This run uses the IHP SG13G2 PDK with a modified .lib file. The gates' delay, capacitance and power values were changed, so the results differ from those of the original IHP SG13G2. The other PDK files (.lef, .gds, wire RC) are unchanged.

## config.mk

```make
export PLATFORM = ihp-sg13g2
export DESIGN_NAME = cpu_control_regs
export DESIGN_NICKNAME = d
export VERILOG_FILES = /design/src/rtl/cpu_ctrl_pkg.sv /design/src/rtl/state_watchdog.sv /design/src/rtl/cpu_control_regs.sv
export SDC_FILE = /design/constraint.sdc
export NUM_CORES = 1
export LEC_CHECK = 0
export ABC_AREA = 1
export BUFFER_PORTS_ARGS = -buffer_cell sg13g2_buf_2
export CAP_MARGIN = 5
export CORE_UTILIZATION = 41
export CTS_BUF_LIST = sg13g2_buf_8
export DETAILED_ROUTE_END_ITERATION = 10
export LIB_FILES = /design/modified/sg13g2_stdcell_typ_1p20V_25C.lib
export PLACE_DENSITY_LB_ADDON = 0.12
export SETUP_SLACK_MARGIN = 0.02
export SYNTH_ARGS = -nofsm -noshare
export SYNTH_HDL_FRONTEND = slang
export SYNTH_SLANG_ARGS = --single-unit
export TNS_END_PERCENT = 50
```

## constraint.sdc

```tcl
create_clock -name clk -period 1.26 [get_ports clk]
set_clock_uncertainty 0.05 [all_clocks]
set_input_delay 0.126 -clock clk [delete_from_list [all_inputs] [get_ports clk]]
set_output_delay 0.126 -clock clk [all_outputs]
set_load 0.05 [all_outputs]
```

## src/rtl/cpu_ctrl_pkg.sv

```systemverilog
// ============================================================================
// Module      : cpu_ctrl_pkg
// Description : Shared state encodings, flag indices and default widths for
//               the CPU control register stage.
// Revision    : 1.0 - initial release
// ============================================================================
`default_nettype none

package cpu_ctrl_pkg;

    localparam int DEF_STATE_W    = 8;
    localparam int DEF_INSTR_W    = 16;
    localparam int DEF_CNT_W      = 16;
    localparam int DEF_WDOG_LIMIT = 64;

    localparam logic [7:0] S_FETCH  = 8'h00;
    localparam logic [7:0] S_DECODE = 8'h01;
    localparam logic [7:0] S_WAIT   = 8'h0F;

    localparam int FLAG_N = 3;
    localparam int FLAG_P = 2;
    localparam int FLAG_Z = 1;
    localparam int FLAG_C = 0;

    // Never returns zero so a degenerate limit still yields a legal counter.
    function automatic int wdog_cnt_w(input int limit);
        return (limit > 1) ? $clog2(limit) : 1;
    endfunction

endpackage

`default_nettype wire

```

## src/rtl/state_watchdog.sv

```systemverilog
// ============================================================================
// Module      : state_watchdog
// Description : Counts consecutive busy (non-fetch) cycles and requests a
//               forced return to fetch when the limit is reached; sticky fault.
// Revision    : 1.0 - initial release
// ============================================================================
`default_nettype none

module state_watchdog
    import cpu_ctrl_pkg::*;
#(
    parameter int WDOG_LIMIT = DEF_WDOG_LIMIT
) (
    input  logic clk,
    input  logic reset,
    input  logic state_busy,
    output logic force_fetch,
    output logic fault
);

    localparam int c_CNT_W = wdog_cnt_w(WDOG_LIMIT);
    localparam logic [c_CNT_W-1:0] c_LAST = c_CNT_W'(WDOG_LIMIT - 1);

    logic [c_CNT_W-1:0] r_cnt;
    logic               r_fault;

    // state_busy comes from the state register, so this stays registered-only.
    assign force_fetch = state_busy && (r_cnt == c_LAST);
    assign fault       = r_fault;

    always_ff @(posedge clk or posedge reset) begin
        if (reset) begin
            r_cnt   <= '0;
            r_fault <= 1'b0;
        end else if (!state_busy || force_fetch) begin
            r_cnt <= '0;
            if (force_fetch) begin
                r_fault <= 1'b1;
            end
        end else begin
            r_cnt <= r_cnt + 1'b1;
        end
    end

endmodule

`default_nettype wire

```

## src/rtl/cpu_control_regs.sv

```systemverilog
// ============================================================================
// Module      : cpu_control_regs
// Description : State, instruction and status registers plus retire counter
//               downstream of the next-state decoder. Optional watchdog is
//               built when CPU_STATE_WATCHDOG_EN is defined.
// Revision    : 1.0 - initial release
// ============================================================================
`default_nettype none

module cpu_control_regs
    import cpu_ctrl_pkg::*;
#(
    parameter int STATE_W    = DEF_STATE_W,
    parameter int INSTR_W    = DEF_INSTR_W,
    parameter int CNT_W      = DEF_CNT_W,
    parameter int WDOG_LIMIT = DEF_WDOG_LIMIT
) (
    input  logic               clk,
    input  logic               reset,
    input  logic [STATE_W-1:0] next_state,
    input  logic               stall,
    input  logic [INSTR_W-1:0] mem_rdata,
    input  logic [3:0]         alu_flags,
    input  logic               flags_we,
    output logic [STATE_W-1:0] state,
    output logic [INSTR_W-1:0] instr,
    output logic [3:0]         status_reg,
    output logic               retire,
    output logic [CNT_W-1:0]   retired_count,
    output logic               wdog_fault
);

    localparam logic [STATE_W-1:0] c_FETCH = STATE_W'(S_FETCH);
    localparam logic [STATE_W-1:0] c_WAIT  = STATE_W'(S_WAIT);

    logic [STATE_W-1:0] r_state;
    logic [INSTR_W-1:0] r_instr;
    logic [3:0]         r_status;
    logic               r_retire;
    logic [CNT_W-1:0]   r_count;

    logic w_busy;
    logic w_force_fetch;
    logic w_fault;
    logic w_retire_cond;

    assign w_busy        = (r_state != c_FETCH);
    assign w_retire_cond = w_busy && (next_state == c_FETCH) && !stall && !w_force_fetch;

`ifdef CPU_STATE_WATCHDOG_EN
    state_watchdog #(
        .WDOG_LIMIT (WDOG_LIMIT)
    ) u_state_watchdog (
        .clk         (clk),
        .reset       (reset),
        .state_busy  (w_busy),
        .force_fetch (w_force_fetch),
        .fault       (w_fault)
    );
`else
    logic w_unused_wdog_limit;
    assign w_unused_wdog_limit = (WDOG_LIMIT > 0);
    assign w_force_fetch       = 1'b0;
    assign w_fault             = 1'b0;
`endif

    always_ff @(posedge clk or posedge reset) begin
        if (reset) begin
            r_state  <= c_FETCH;
            r_instr  <= '0;
            r_status <= '0;
            r_retire <= 1'b0;
            r_count  <= '0;
        end else begin
            r_retire <= w_retire_cond;
            if (w_retire_cond) begin
                r_count <= r_count + 1'b1;
            end
            if (!stall) begin
                if (r_state == c_WAIT) begin
                    r_instr <= mem_rdata;
                end
                if (flags_we) begin
                    r_status <= alu_flags;
                end
            end
            // Watchdog recovery overrides a stall.
            if (w_force_fetch) begin
                r_state <= c_FETCH;
            end else if (!stall) begin
                r_state <= next_state;
            end
        end
    end

    assign state         = r_state;
    assign instr         = r_instr;
    assign status_reg    = r_status;
    assign retire        = r_retire;
    assign retired_count = r_count;
    assign wdog_fault    = w_fault;

endmodule

`default_nettype wire

```

## ihp-sg13g2_excerpts/config.mk

```make
# Some lines of ihp-sg13g2/config.mk
# A value set with ?= is a default, which the design's own settings replace.
export DONT_USE_CELLS += \
sg13g2_lgcp_1 \
sg13g2_sighold \
sg13g2_slgcp_1 \
sg13g2_dfrbp_2
export CORE_MARGIN ?= 17.5
export PLACE_DENSITY ?= 0.65
export MIN_ROUTING_LAYER    ?= Metal2
export MAX_ROUTING_LAYER    ?= Metal5
```

## ihp-sg13g2_excerpts/tech.lef

```lef
# Some lines of ihp-sg13g2/lef/sg13g2_tech.lef
LAYER Metal2
  TYPE ROUTING ;
  DIRECTION VERTICAL ;
  PITCH 0.48 ;
  WIDTH 0.20 ;
END Metal2
LAYER Metal3
  TYPE ROUTING ;
  DIRECTION HORIZONTAL ;
  PITCH 0.42 ;
  WIDTH 0.20 ;
END Metal3
LAYER Metal4
  TYPE ROUTING ;
  DIRECTION VERTICAL ;
  PITCH 0.48 ;
  WIDTH 0.20 ;
END Metal4
LAYER Metal5
  TYPE ROUTING ;
  DIRECTION HORIZONTAL ;
  PITCH 0.42 ;
  WIDTH 0.20 ;
END Metal5
# Some lines of ihp-sg13g2/lef/sg13g2_stdcell.lef
SITE CoreSite
  CLASS CORE ;
  SIZE 0.48 BY 3.78 ;
END CoreSite
```

## ihp-sg13g2_excerpts/setRC.tcl

```tcl
# Some lines of ihp-sg13g2/setRC.tcl
# kohm/um and pF/um, for estimates until the routed wires are extracted.
set_layer_rc -layer Metal2 -resistance 2.53519E-03 -capacitance 1.69121E-04
set_layer_rc -layer Metal3 -resistance 1.54329E-03 -capacitance 1.82832E-04
set_layer_rc -layer Metal4 -resistance 6.31424E-04 -capacitance 1.66454E-04
set_layer_rc -layer Metal5 -resistance 6.84051E-04 -capacitance 8.57431E-05
set_wire_rc -signal -resistance 2.07259E-03 -capacitance 1.73072E-04
set_wire_rc -clock -resistance 2.48603E-03 -capacitance 1.44812E-04
```

## ihp-sg13g2_excerpts/modified/cells.lib

```liberty
/* modified .lib: these are not the original PDK's values */
/* Excerpt of the modified library that the flow read. Cells: for some kinds of gate, the type with
   the most total area after synthesis (run 1). Some cells of the worst setup path after synthesis
   (run 1) are included. Delay tables are given for some arcs of that path, cut to the rows and
   columns near its slews and loads. Where several tables fit an arc's edges, the slowest sets its
   delay; tables that set no delay on this path are left out. The other tables are samples, cut to
   their first index points. Everything else is left out. */
/* /design/modified/sg13g2_stdcell_typ_1p20V_25C.lib (modified) */
library (sg13g2_stdcell_typ_1p20V_25C) {
  delay_model : table_lookup;
  capacitive_load_unit (1,pf);
  leakage_power_unit : "1pW";
  time_unit : "1ns";
  voltage_unit : "1V";
  nom_voltage : 1.2;
  power_lut_template (POWER_7x7ds1) {
    variable_1 : input_transition_time;
    variable_2 : total_output_net_capacitance;
  }
  lu_table_template (TIMING_DELAY_7x7ds1) {
    variable_1 : input_net_transition;
    variable_2 : total_output_net_capacitance;
  }
  power_lut_template (passive_POWER_7x1ds1) {
    variable_1 : input_transition_time;
  }
  cell (sg13g2_a21oi_1) {
    area : 9.072;
    cell_leakage_power : 75.5548;
    pin (Y) {
      direction : "output";
      function : "!((A1*A2)+B1)";
      timing () {
        related_pin : "A1";
        timing_sense : negative_unate;
        timing_type : combinational;
        cell_rise (TIMING_DELAY_7x7ds1) {
          index_1 ("0.0186, 0.0966, 0.174");
          index_2 ("0.001, 0.0234");
          values ( \
            "0.0426883, 0.16262", \
            "0.0661095, 0.192157", \
            "0.0789303, 0.216991" \
          );
        }
      }
    }
    pin (A1) {
      direction : "input";
      capacitance : 0.00289336;
    }
    pin (A2) {
      direction : "input";
      capacitance : 0.00292751;
    }
    pin (B1) {
      direction : "input";
      capacitance : 0.00276316;
    }
  }
  cell (sg13g2_and2_1) {
    area : 9.072;
    cell_leakage_power : 125.225;
    pin (X) {
      direction : "output";
      function : "(A*B)";
      timing () {
        related_pin : "A";
        timing_sense : positive_unate;
        timing_type : combinational;
        cell_rise (TIMING_DELAY_7x7ds1) {
          index_1 ("0.0186, 0.0966");
          index_2 ("0.001, 0.0234, 0.039");
          values ( \
            "0.0483972, 0.0986099, 0.130513", \
            "0.0718957, 0.122819, 0.154667" \
          );
        }
      }
    }
    pin (A) {
      direction : "input";
      capacitance : 0.0020849;
    }
    pin (B) {
      direction : "input";
      capacitance : 0.00207962;
    }
  }
  cell (sg13g2_buf_4) {
    area : 14.5152;
    cell_leakage_power : 317.113;
    pin (X) {
      direction : "output";
      function : "A";
      timing () {
        related_pin : "A";
        timing_sense : positive_unate;
        timing_type : combinational;
        cell_rise (TIMING_DELAY_7x7ds1) {
          index_1 ("0.0186, 0.0966, 0.174");
          index_2 ("0.001, 0.0936");
          values ( \
            "0.0545643, 0.112783", \
            "0.0866727, 0.145803", \
            "0.109393, 0.170427" \
          );
        }
      }
    }
    pin (A) {
      direction : "input";
      capacitance : 0.00440556;
    }
  }
  cell (sg13g2_dfrbpq_1) {
    area : 48.9888;
    cell_leakage_power : 367.572;
    pin (Q) {
      direction : "output";
      function : "IQ";
      timing () {
        related_pin : "CLK";
        timing_sense : non_unate;
        timing_type : rising_edge;
        cell_rise (TIMING_DELAY_7x7ds1) {
          index_1 ("0.0186, 0.0966");
          index_2 ("0.0648, 0.108, 0.18");
          values ( \
            "0.228985, 0.310273, 0.445713", \
            "0.254759, 0.336102, 0.471628" \
          );
        }
      }
    }
    pin (CLK) {
      direction : "input";
      capacitance : 0.00285277;
      internal_power () {
        rise_power (passive_POWER_7x1ds1) {
          index_1 ("0.0186, 0.0966");
          values ( \
            "0.0148027, 0.0142851" \
          );
        }
      }
    }
    pin (D) {
      direction : "input";
      capacitance : 0.00146221;
    }
    pin (RESET_B) {
      direction : "input";
      capacitance : 0.00523926;
    }
    ff (IQ,IQN) {
      clear : "RESET_B'";
      clocked_on : "CLK";
      next_state : "D";
    }
  }
  cell (sg13g2_inv_1) {
    area : 5.4432;
    cell_leakage_power : 68.0435;
    pin (Y) {
      direction : "output";
      function : "!(A)";
    }
    pin (A) {
      direction : "input";
      capacitance : 0.00324022;
    }
  }
  cell (sg13g2_inv_2) {
    area : 7.2576;
    pin (Y) {
      direction : "output";
      function : "!(A)";
      timing () {
        related_pin : "A";
        timing_sense : negative_unate;
        timing_type : combinational;
        cell_rise (TIMING_DELAY_7x7ds1) {
          index_1 ("0.0966, 0.174");
          index_2 ("0.001, 0.0468, 0.078");
          values ( \
            "0.0292872, 0.110243, 0.149376", \
            "0.0359541, 0.139291, 0.183121" \
          );
        }
      }
    }
    pin (A) {
      direction : "input";
      capacitance : 0.00641261;
    }
  }
  cell (sg13g2_mux2_1) {
    area : 18.144;
    cell_leakage_power : 206.925;
    pin (X) {
      direction : "output";
      function : "(!S*A0)+(S*A1)";
      timing () {
        related_pin : "A0";
        timing_sense : positive_unate;
        timing_type : combinational;
        cell_rise (TIMING_DELAY_7x7ds1) {
          index_1 ("0.0186, 0.0966, 0.174");
          index_2 ("0.001, 0.0234, 0.039");
          values ( \
            "0.0715415, 0.135491, 0.175688", \
            "0.103701, 0.167952, 0.208236", \
            "0.125585, 0.190644, 0.231058" \
          );
        }
      }
      internal_power () {
        related_pin : "S";
        rise_power (POWER_7x7ds1) {
          index_1 ("0.0186, 0.0966");
          index_2 ("0.001, 0.0234");
          values ( \
            "0.0120721, 0.0125783", \
            "0.0119506, 0.0124312" \
          );
        }
      }
    }
    pin (A0) {
      direction : "input";
      capacitance : 0.00325324;
    }
    pin (A1) {
      direction : "input";
      capacitance : 0.00337499;
    }
    pin (S) {
      direction : "input";
      capacitance : 0.00590886;
    }
  }
  cell (sg13g2_nand2_1) {
    area : 7.2576;
    cell_leakage_power : 77.9958;
    pin (Y) {
      direction : "output";
      function : "!(A*B)";
      timing () {
        related_pin : "A";
        timing_sense : negative_unate;
        timing_type : combinational;
        cell_fall (TIMING_DELAY_7x7ds1) {
          index_1 ("0.0186, 0.0966, 0.174");
          index_2 ("0.001, 0.0234");
          values ( \
            "0.0174866, 0.0720024", \
            "0.0307001, 0.0960474", \
            "0.0381482, 0.116695" \
          );
        }
      }
    }
    pin (A) {
      direction : "input";
      capacitance : 0.00331882;
    }
    pin (B) {
      direction : "input";
      capacitance : 0.00342484;
    }
  }
  cell (sg13g2_nor2_1) {
    area : 7.2576;
    cell_leakage_power : 108.63;
    pin (Y) {
      direction : "output";
      function : "!(A+B)";
    }
    pin (A) {
      direction : "input";
      capacitance : 0.00349678;
    }
    pin (B) {
      direction : "input";
      capacitance : 0.00335692;
    }
  }
  cell (sg13g2_nor2_2) {
    area : 10.8864;
    pin (Y) {
      direction : "output";
      function : "!(A+B)";
      timing () {
        related_pin : "A";
        timing_sense : negative_unate;
        timing_type : combinational;
        cell_rise (TIMING_DELAY_7x7ds1) {
          index_1 ("0.0186, 0.0966");
          index_2 ("0.001, 0.0234");
          values ( \
            "0.0326975, 0.0881485", \
            "0.0520643, 0.113625" \
          );
        }
      }
    }
    pin (A) {
      direction : "input";
      capacitance : 0.00667382;
    }
    pin (B) {
      direction : "input";
      capacitance : 0.00644497;
    }
  }
  cell (sg13g2_o21ai_1) {
    area : 9.072;
    cell_leakage_power : 148.169;
    pin (Y) {
      direction : "output";
      function : "!((A1+A2)*B1)";
      timing () {
        related_pin : "A1";
        timing_sense : negative_unate;
        timing_type : combinational;
        cell_rise (TIMING_DELAY_7x7ds1) {
          index_1 ("0.0186, 0.0966");
          index_2 ("0.001, 0.0234, 0.039");
          values ( \
            "0.043447, 0.145358, 0.21514", \
            "0.0619764, 0.166421, 0.236387" \
          );
        }
      }
    }
    pin (A1) {
      direction : "input";
      capacitance : 0.00276467;
    }
    pin (A2) {
      direction : "input";
      capacitance : 0.00273929;
    }
    pin (B1) {
      direction : "input";
      capacitance : 0.0026319;
    }
  }
  cell (sg13g2_tielo) {
    area : 7.2576;
    cell_leakage_power : 48.0138;
    pin (L_LO) {
      direction : "output";
      function : "0";
    }
  }
  cell (sg13g2_xnor2_1) {
    area : 14.5152;
    cell_leakage_power : 128.546;
    pin (Y) {
      direction : "output";
      function : "!(A^B)";
      timing () {
        related_pin : "B";
        timing_sense : positive_unate;
        timing_type : combinational;
        when : "A";
        cell_fall (TIMING_DELAY_7x7ds1) {
          index_1 ("0.0186, 0.0966");
          index_2 ("0.001, 0.0234");
          values ( \
            "0.0460415, 0.104442", \
            "0.0665331, 0.126477" \
          );
        }
      }
      internal_power () {
        related_pin : "B";
        rise_power (POWER_7x7ds1) {
          index_1 ("0.0186, 0.0966");
          index_2 ("0.001, 0.0234, 0.039");
          values ( \
            "0.00803421, 0.00800082, 0.00781854", \
            "0.00769364, 0.00785287, 0.00781418" \
          );
        }
      }
    }
    pin (A) {
      direction : "input";
      capacitance : 0.00601532;
    }
    pin (B) {
      direction : "input";
      capacitance : 0.00544449;
    }
  }
}
```

# results with the modified .lib
# == Word level (Yosys, flattened, before mapping) ==
# Cells that the tools add are included.
# Widths: inputs -> output; s select.
# op_classes
n_eq_ne,1
n_reduce_logical,7
addsub,1
bitwise,1
# op_table
op,n
$add 16x1->16 const B,1
$eq 8x4->1 const B,1
$logic_not 8->1,1
$reduce_bool 8->1,1
$reduce_and 2->1,2
$logic_and 1x1->1,2
$logic_not 1->1,1
$not 1->1,1
# word_totals
ff_bits,45
word_cells,15
output_inout_bits,46
input_bits,32

# == Depth between registers and ports, before layout ==
# Gate-level depths: netlist (run 1).
# logic_depth
depth_word,3
depth_mapped,10
mapped_depth_nobuf,10

# == Worst setup path after synthesis (run 1) ==
# OpenSTA, ideal clock, no wires.
# synth_timing
path_type,flip-flop to flip-flop
start,"register r_count[0], in the netlist retired_count[0]"
end,"register r_count[14], in the netlist retired_count[14]"
period_less_slack_ps,906
setup_time_ps,82
path_buffers,0
stages_incl_launch_ff,9
path_slack_ps,354
arrival_ps,774
required_ps,1128
path_cell_list,dfrbpq_1 > nand2_2 > nor2_2 > nand4_1 > nor3_2 > nand4_1 > inv_2 > nand2_1 > xnor2_1
# synth_via
elab_chain_len,1
# synth_rtl
element,line_no,source
start: declaration,cpu_control_regs.sv:40,logic [CNT_W-1:0] r_count;
start signal: assignment,cpu_control_regs.sv:77,r_count <= r_count + 1'b1;
$add 16x1->16,cpu_control_regs.sv:77,
# No other way between the ends.
# A chain may end at the register's enable or synchronous reset.

# == Final worst setup path (run 1) ==
# Same ends and word-level chain as after synthesis.

# == Cells and area after synthesis (run 1), for the excerpt's cell types ==
# synth_cell_usage
cell,n,area_um2
dfrbpq_1,45,2204.5
mux2_1,22,399.2
xnor2_1,14,203.2
nand2_1,16,116.1
inv_1,13,70.8
nor2_1,8,58.1
o21ai_1,5,45.4
buf_4,3,43.5
and2_1,2,18.1
inv_2,2,14.5
nor2_2,1,10.9
a21oi_1,1,9.1
tielo,1,7.3
types not in the excerpt (9),22,221.4
all cells,155,3422.0

# == Slew, load and delay along the worst setup path after synthesis (run 1) ==
# OpenSTA, ideal clock, no wires.
# synth_launch
path_type,flip-flop to flip-flop
launch_clk_at_ns,0.0000
# synth_path_arcs
cell,arc,edge_in_out,in_slew_ns,fanout,load_cap_pF,arc_delay_ns,t_out_ns
dfrbpq_1,CLK -> Q,rise -> rise,0.0000,5,0.0697,0.2321,0.2321
nand2_2,A -> Y,rise -> fall,0.1964,1,0.0067,0.0474,0.2795
nor2_2,A -> Y,fall -> rise,0.0354,3,0.0090,0.0571,0.3366
nand4_1,A -> Y,rise -> fall,0.0475,3,0.0132,0.0963,0.4329
nor3_2,C -> Y,fall -> rise,0.1103,4,0.0134,0.1085,0.5414
nand4_1,A -> Y,rise -> fall,0.1082,2,0.0117,0.1022,0.6436
inv_2,A -> Y,fall -> rise,0.1021,3,0.0101,0.0461,0.6896
nand2_1,A -> Y,rise -> fall,0.0371,1,0.0054,0.0319,0.7215
xnor2_1,B -> Y,fall -> fall,0.0365,1,0.0015,0.0520,0.7735
# synth_path_end
arrival_ns,0.7735
required_ns,1.1277
path_slack_ns,0.3541

# results with the modified .lib
==> impl_metrics.py, run 1 <==
metrics = {
    "timing": {
        "setup_tns_ns": 0,
        "fin_crit_sh": 0.722,
        "maxSlewHeadroom": 0.909,
        "setup_viol": 0,
        "final-max-slew-violation-count": 0,
        "rsz0062_at_grt": "false",
        "period_minus_slack_ns": 0.910,
        "fmax_mhz": 1100,
        "final_hold_viol_count": 0,
        "drv_fanout": 0,
        "tightest_slew_ns": 0.228,
    },
    "place": {
        "dp_hpwl_um": 5160,
        "placedCellCount": 238,
        "place_congestion": 0.510,
        "io_buffers": 76,
    },
    "pwr": {
        "ir_drop_mv": 6.31,
        "p_per_area_nw_per_um2": 982,
        "p_leak_nw": 206,
    },
    "floorplanning": {
        "start_util": 0.434,
        "die_h_um": 126,
        "ioPinCount": 78,
        "std_cell_rows": 23,
        "die_area_sq_um": 16000,
        "die_width_um": 126,
        "core_region_area_sq_um": 7890,
        "tapCellCount": 0,
    },
    "synthesis": {
        "ys.flop_type": "dfrbpq_1",
        "synth_top_cells_by_area": "dfrbpq_1 (64%), mux2_1 (12%), xnor2_1 (5.9%)",
        "synthesis.nets": 187,
        "synth_top_area_share": 0.644,
        "synthCells": 155,
        "synth_common_cells": "dfrbpq_1 (45), mux2_1 (22), nand2_1 (16), xnor2_1 (14), inv_1 (13)",
        "synthesis.area_sq_um": 3420,
        "yosysTopAreaCell": "dfrbpq_1",
        "yosysMostFrequentCell": "dfrbpq_1",
        "synth-seq-area-share": 0.644,
        "yosysWarnings": 1,
        "ys_ff_latch": 45,
        "yosysUniqueCellTypes": 22,
        "synth_area_per_cell_sq_um": 22.1,
    },
    "global_route": {
        "antenna_found_initial": 0,
        "grt.total_usage": 0.0590,
        "grt_pass1_wl_um": 9900,
        "grt_max_degree": 9,
        "grt_overflow": 0,
        "grt_pass1_vias": 1495,
    },
    "drt": {
        "wire_per_inst_um": 25.5,
        "vias_per_cell": 5.21,
        "drt_wl_total_um": 6360,
        "drc": 0,
        "dr.pass1.iters": 4,
        "drt_iter0_drc": 64,
        "vias": 1302,
        "ant_nets": 0,
    },
    "cts": {
        "ctsHoldBuffers": 0,
        "cts_resized": 0,
        "clock_latency_ns": 0.13,
        "cts_buffer_depth": 2,
        "cts_root_buf": "buf_8",
        "cts_made_buffers": 9,
        "postCtsSetupBuffers": 0,
        "cts_htree_levels": 3,
        "cts_sinks": 45,
        "cts.clk_slew.worst_paths_ns": 0.02,
        "cts_tree": "done",
    },
    "final_layout": {
        "final_nets": 281,
        "diodes": 0,
        "finalNonFillerCells": 250,
        "multi_input_area_sq_um": 1070,
        "area_delta_synth_final_pct": 27.9,
        "final-seq-area_sq_um": 2200,
        "fillCellCount": 431,
        "drive_gt1_frac": 0.380,
    },
    "worst_setup_path": {
        "cp.arrival_ns": 0.91,
        "r2r_slack_ns": 0.35,
        "required_ns": 1.26,
        "r2r_end": "retired_count[14]$_DFFE_PP0P_",
        "rr_worst_depth": 8,
        "crit_start": "retired_count[0]$_DFFE_PP0P_",
        "critPathKind": "register to register",
        "r2r_start": "retired_count[0]$_DFFE_PP0P_",
        "worstSetupEndpointType": "register",
        "crit_path_max_fanout": 5,
        "start_kind": "register",
    },
    "min_path": {
        "min_to": "state[2]$_DFFE_PP0N_",
        "hold_path.class": "input pin to register",
        "hold_start": "next_state[2]",
        "holdPathStages": 3,
    },
    "run_status": {
        "status": "finished, final reports clean",
    },
    "run": {
        "drv_cap": 0,
    },
}
[cells by family (layout without fill, tap and decap cells)]
family,count (synthesis),after routing,share of synthesized area
compound gates,6,6,0.0159
buf+inv,19,114,0.0398
mux,22,22,0.117
simple gates,47,47,0.118
xor+xnor,15,15,0.0636
other cells,1,1,0.00212
flops,45,45,0.644
[worst max-delay path: stages (launching register included)]
cell,delay (ns)
dfrbpq_1,0.16
nand2_2,0.04
nor2_2,0.06
nand4_1,0.12
nor3_2,0.14
nand4_1,0.12
inv_2,0.05
nand2_1,0.04
xnor2_1,0.06
[cells in the final DEF, fill, tap and decap left out, drive strengths merged, types with 2 or more instances in the layout]
cell type and count:
inv 18, nand3 8, o21ai 5, nand2b 2
dfrbpq 45, nor3 3, xnor2 14, and2 2
nand2 18, buf 96, nand4 4, nor2 9
mux2 22
[worst max-delay path by stage]
stage               slack [ns]  depth (start not counted)                            end
floorplan                 0.28                          1           instr[0]$_DFFE_PP0P_
global placement          0.34                          9   retired_count[3]$_DFFE_PP0P_
finish                    0.35                          8  retired_count[14]$_DFFE_PP0P_
detailed placement        0.31                          5           instr[1]$_DFFE_PP0P_
global route              0.24                          8  retired_count[14]$_DFFE_PP0P_
CTS                       0.34                          8  retired_count[14]$_DFFE_PP0P_
[cell type report]
type | instances | area share
Sequential cell | 45 | 0.504
Tie cell | 1 | 0.00166
Timing Repair Buffer | 87 | 0.177
Inverter | 15 | 0.0195
Clock buffer | 9 | 0.0485
Clock inverter | 3 | 0.00373
Multi-Input combinational cell | 90 | 0.245
[layer usage]
layer	part of all wire	wire length (um)	global-route usage	vias up
Metal2	0.53	3380	0.143	570
Metal1	-	-	-	732
Metal3	0.47	2980	0.0982	0
Metal4	0	0	0	0
Metal5	0	0	0	-
[where the power goes]
part	internal, mW	switching [mW]	total [mW]
clock network	0.793	0.371	1.16
logic	0.163	0.220	0.383
registers	2.72	0.0334	2.75
total	3.67	0.624	4.30
[per-stage QoR]
step,utilization,power (mW),hold slack (ns),instance area (sq um),worst slack (ns)
final,0.555,4.30,0.0570,4380,0.350
after global routing,0.555,4.40,0.0626,4380,0.239
after CTS,0.555,4.32,0.0485,4380,0.342
after detailed placement,0.526,3.16,0.140,4150,0.306
after global placement,0.526,3.15,0.135,4150,0.339
after floorplan,-,2.99,0.135,3420,0.282
Note: power is estimated with default switching activity, not from simulation.
==> run 2, diff against run 1 <==
- ABC_AREA: 1 -> 0
- clock period: 1.26 -> 0.9 ns (I/O delays scaled with it)
# results with the modified .lib
==> run 2 against run 1 <==
  * Sequential share of layout area is 1.4 points lower
  * Count of clock-buffer cells in the layout did not move
  * Die area fell by 1.0%
  * Critical path depth is 2 lower
  * Global-route usage up 0.14 points
  * Largest power group unchanged
==> impl_metrics.py, run 2 <==
metrics = {
    "run_status": {
        "status": "finished, final reports clean",
    },
    "cts": {
        "cts_tree": "done",
        "ctsHoldBuffers": 0,
        "cts_root_buf": "buf_8",
        "cts_sinks": 45,
        "cts_htree_levels": 3,
        "cts.clk_slew.worst_paths_ns": 0.02,
        "clock_latency_ns": 0.13,
        "cts_made_buffers": 9,
        "cts_buffer_depth": 2,
    },
    "timing": {
        "setup_viol": 0,
        "period_minus_slack_ns": 0.843,
        "tightest_slew_ns": 0.197,
        "whs_ns": 0.0577,
        "rsz0062_at_grt": "true",
        "final-max-slew-violation-count": 0,
        "maxSlewHeadroom": 0.921,
        "fin_crit_sh": 0.936,
        "fmax_mhz": 1190,
        "final_hold_viol_count": 0,
        "drv_fanout": 0,
    },
    "final_layout": {
        "final_common_cell": "buf_2",
        "finalNonFillerCells": 252,
        "area_delta_synth_final_pct": 34.7,
        "drive_gt1_frac": 0.429,
        "layout_common_cells": "buf_2 (80), dfrbpq_1 (34), mux2_1 (28)",
        "post-route-util": 0.579,
        "diodes": 0,
        "final_nets": 279,
        "final_area_sq_um": 4540,
    },
    "worst_setup_path": {
        "r2r_slack_ns": 0.06,
        "critPathKind": "register to register",
        "crit_path_max_fanout": 5,
        "rr_worst_depth": 6,
        "cp.arrival_ns": 0.85,
        "crit_family": "simple AND/OR/NAND/NOR gates",
        "max_stage_delay_ns": 0.23,
        "required_ns": 0.90,
        "r2r_end": "retired_count[15]$_DFFE_PP0P_",
        "crit_slowest_cell": "or4_1",
        "cp-endpoint": "retired_count[15]$_DFFE_PP0P_",
        "critPathBufInv": 1,
        "start_kind": "register",
        "worstSetupEndpointType": "register",
        "cp_cell_sequence": "nand3_1 -> or4_1 -> nor4_2 -> buf_2 -> nand4_1 -> xnor2_1",
        "r2r_start": "retired_count[2]$_DFFE_PP0P_",
        "crit_start": "retired_count[2]$_DFFE_PP0P_",
        "cp_num_cells": 6,
    },
    "synthesis": {
        "ys.flop_type": "dfrbpq_1",
        "synthesis.nets": 169,
        "yosysWarnings": 1,
        "ys_ff_latch": 45,
        "synth-seq-area-share": 0.654,
        "synth_common_cells": "dfrbpq_1 (45), mux2_1 (28), xnor2_1 (10), nand2_1 (8), xor2_1 (6)",
        "synth_top_cells_by_area": "dfrbpq_1 (65%), mux2_1 (15%), xnor2_1 (4.3%)",
        "synth_area_per_cell_sq_um": 24.6,
        "synthCells": 137,
        "yosysTopAreaCell": "dfrbpq_1",
        "yosysMostFrequentCell": "dfrbpq_1",
        "synthesis.area_sq_um": 3370,
        "yosysUniqueCellTypes": 19,
        "synth_top_area_share": 0.654,
    },
    "floorplanning": {
        "die_width_um": 126,
        "std_cell_rows": 23,
        "die_area_sq_um": 15800,
        "start_util": 0.430,
        "core_region_area_sq_um": 7850,
        "die_h_um": 126,
        "ioPinCount": 78,
        "tapCellCount": 0,
    },
    "place": {
        "io_buffers": 76,
        "dpl_cell_area_sq_um": 4250,
        "placedCellCount": 231,
        "dp_hpwl_um": 5350,
        "place_congestion": 0.556,
    },
    "global_route": {
        "grt_pass1_vias": 1467,
        "grt.total_usage": 0.0604,
        "grt_max_degree": 9,
        "grt_pass1_wl_um": 10200,
        "grt_overflow": 0,
        "antenna_found_initial": 0,
    },
    "pwr": {
        "p_total_mw": 6.09,
        "p_leak_nw": 198,
        "p_per_area_nw_per_um2": 1340,
        "ir_drop_mv": 9.74,
    },
    "drt": {
        "vias_per_cell": 5.30,
        "ant_nets": 0,
        "drt_wl_total_um": 6620,
        "drc": 0,
        "vias": 1336,
        "drt_iter0_drc": 67,
        "dr.pass1.iters": 4,
        "wire_per_inst_um": 26.3,
    },
    "run": {
        "drv_cap": 0,
    },
    "min_path": {
        "hold_path.class": "input pin to register",
    },
}
==> run 2: cell count changes in the layout (fill, tap and decap cells not counted), sizes merged, moves of 4 or more <==
cell	before	now
xor2	1	6
nor4	0	6
nand2	18	9
nand3	8	3
o21ai	5	0
mux2	22	28
buf	96	113
xnor2	14	10
inv	18	12
nor2	9	3
==> run 2: final cells by class <==
cell class                      count  area [sq um]
Clock buffer                        9           212
Clock inverter                      7          38.1
Fill cell                         424          3300
Inverter                            5          29.0
Multi-Input combinational cell     81          1100
Sequential cell                    45          2220
Tie cell                            1          7.26
Timing Repair Buffer              104           929
==> run 2: how the worst min path moves through the flow <==
stage                             startpoint                             to  slack, ns  cells past startpoint
5_1_grt                         alu_flags[0]      status_reg[0]$_DFFE_PP0P_       0.04                      2
3_3_place_gp    retired_count[6]$_DFFE_PP0P_   retired_count[6]$_DFFE_PP0P_       0.13                      1
6_report                        alu_flags[3]      status_reg[3]$_DFFE_PP0P_       0.06                      2
3_5_place_dp   retired_count[15]$_DFFE_PP0P_  retired_count[15]$_DFFE_PP0P_       0.13                      1
2_1_floorplan                   alu_flags[0]      status_reg[0]$_DFFE_PP0P_       0.14                      1
4_1_cts                         alu_flags[0]      status_reg[0]$_DFFE_PP0P_       0.05                      2
==> run 2: kinds of logic (layout without fill, tap and decap cells) <==
group / after synthesis / in the layout / synth area share
flops: 45 / 45 / 0.654
simple gates: 37 / 37 / 0.104
mux: 28 / 28 / 0.151
xor+xnor: 16 / 16 / 0.0689
buf+inv: 10 / 125 / 0.0204
other cells: 1 / 1 / 0.00215
==> run 2: layer usage <==
metal / GRT usage / vias up / routed length (um)
Metal1: - / 731 / -
Metal3: 0.0920 / 4 / 2890
Metal4: 0 / 0 / 24
Metal2: 0.158 / 601 / 3710
Metal5: 0 / - / 0
==> run 2: worst reg2reg max path, stage delays in order (launching register included) <==
cell	delay [ns]
dfrbpq_2	0.13
nand3_1	0.05
or4_1	0.23
nor4_2	0.09
buf_2	0.10
nand4_1	0.06
xnor2_1	0.06
==> run 2: per-stage QoR <==
| stage | worst slack (ns) | TNS [ns] |
|---|---|---|
| floorplan | -0.0616 | -0.132 |
| finish | 0.0574 | 0 |
| global placement | -0.0149 | -0.0187 |
| global route | 0.00881 | 0 |
| detailed placement | -0.0333 | -0.162 |
| CTS | 0.0123 | 0 |
==> run 2: repair_timing <==
item                                    in CTS  in global routing
pin swaps                                    4                  2
endpoints found under the setup margin       1                  5
setup buffers                                4                  1
resized for setup                            0                  1
==> run 2: report_power, final <==
part	switching (mW)	internal [mW]
logic	0.313	0.252
registers	0.0528	3.81
clock network	0.536	1.13
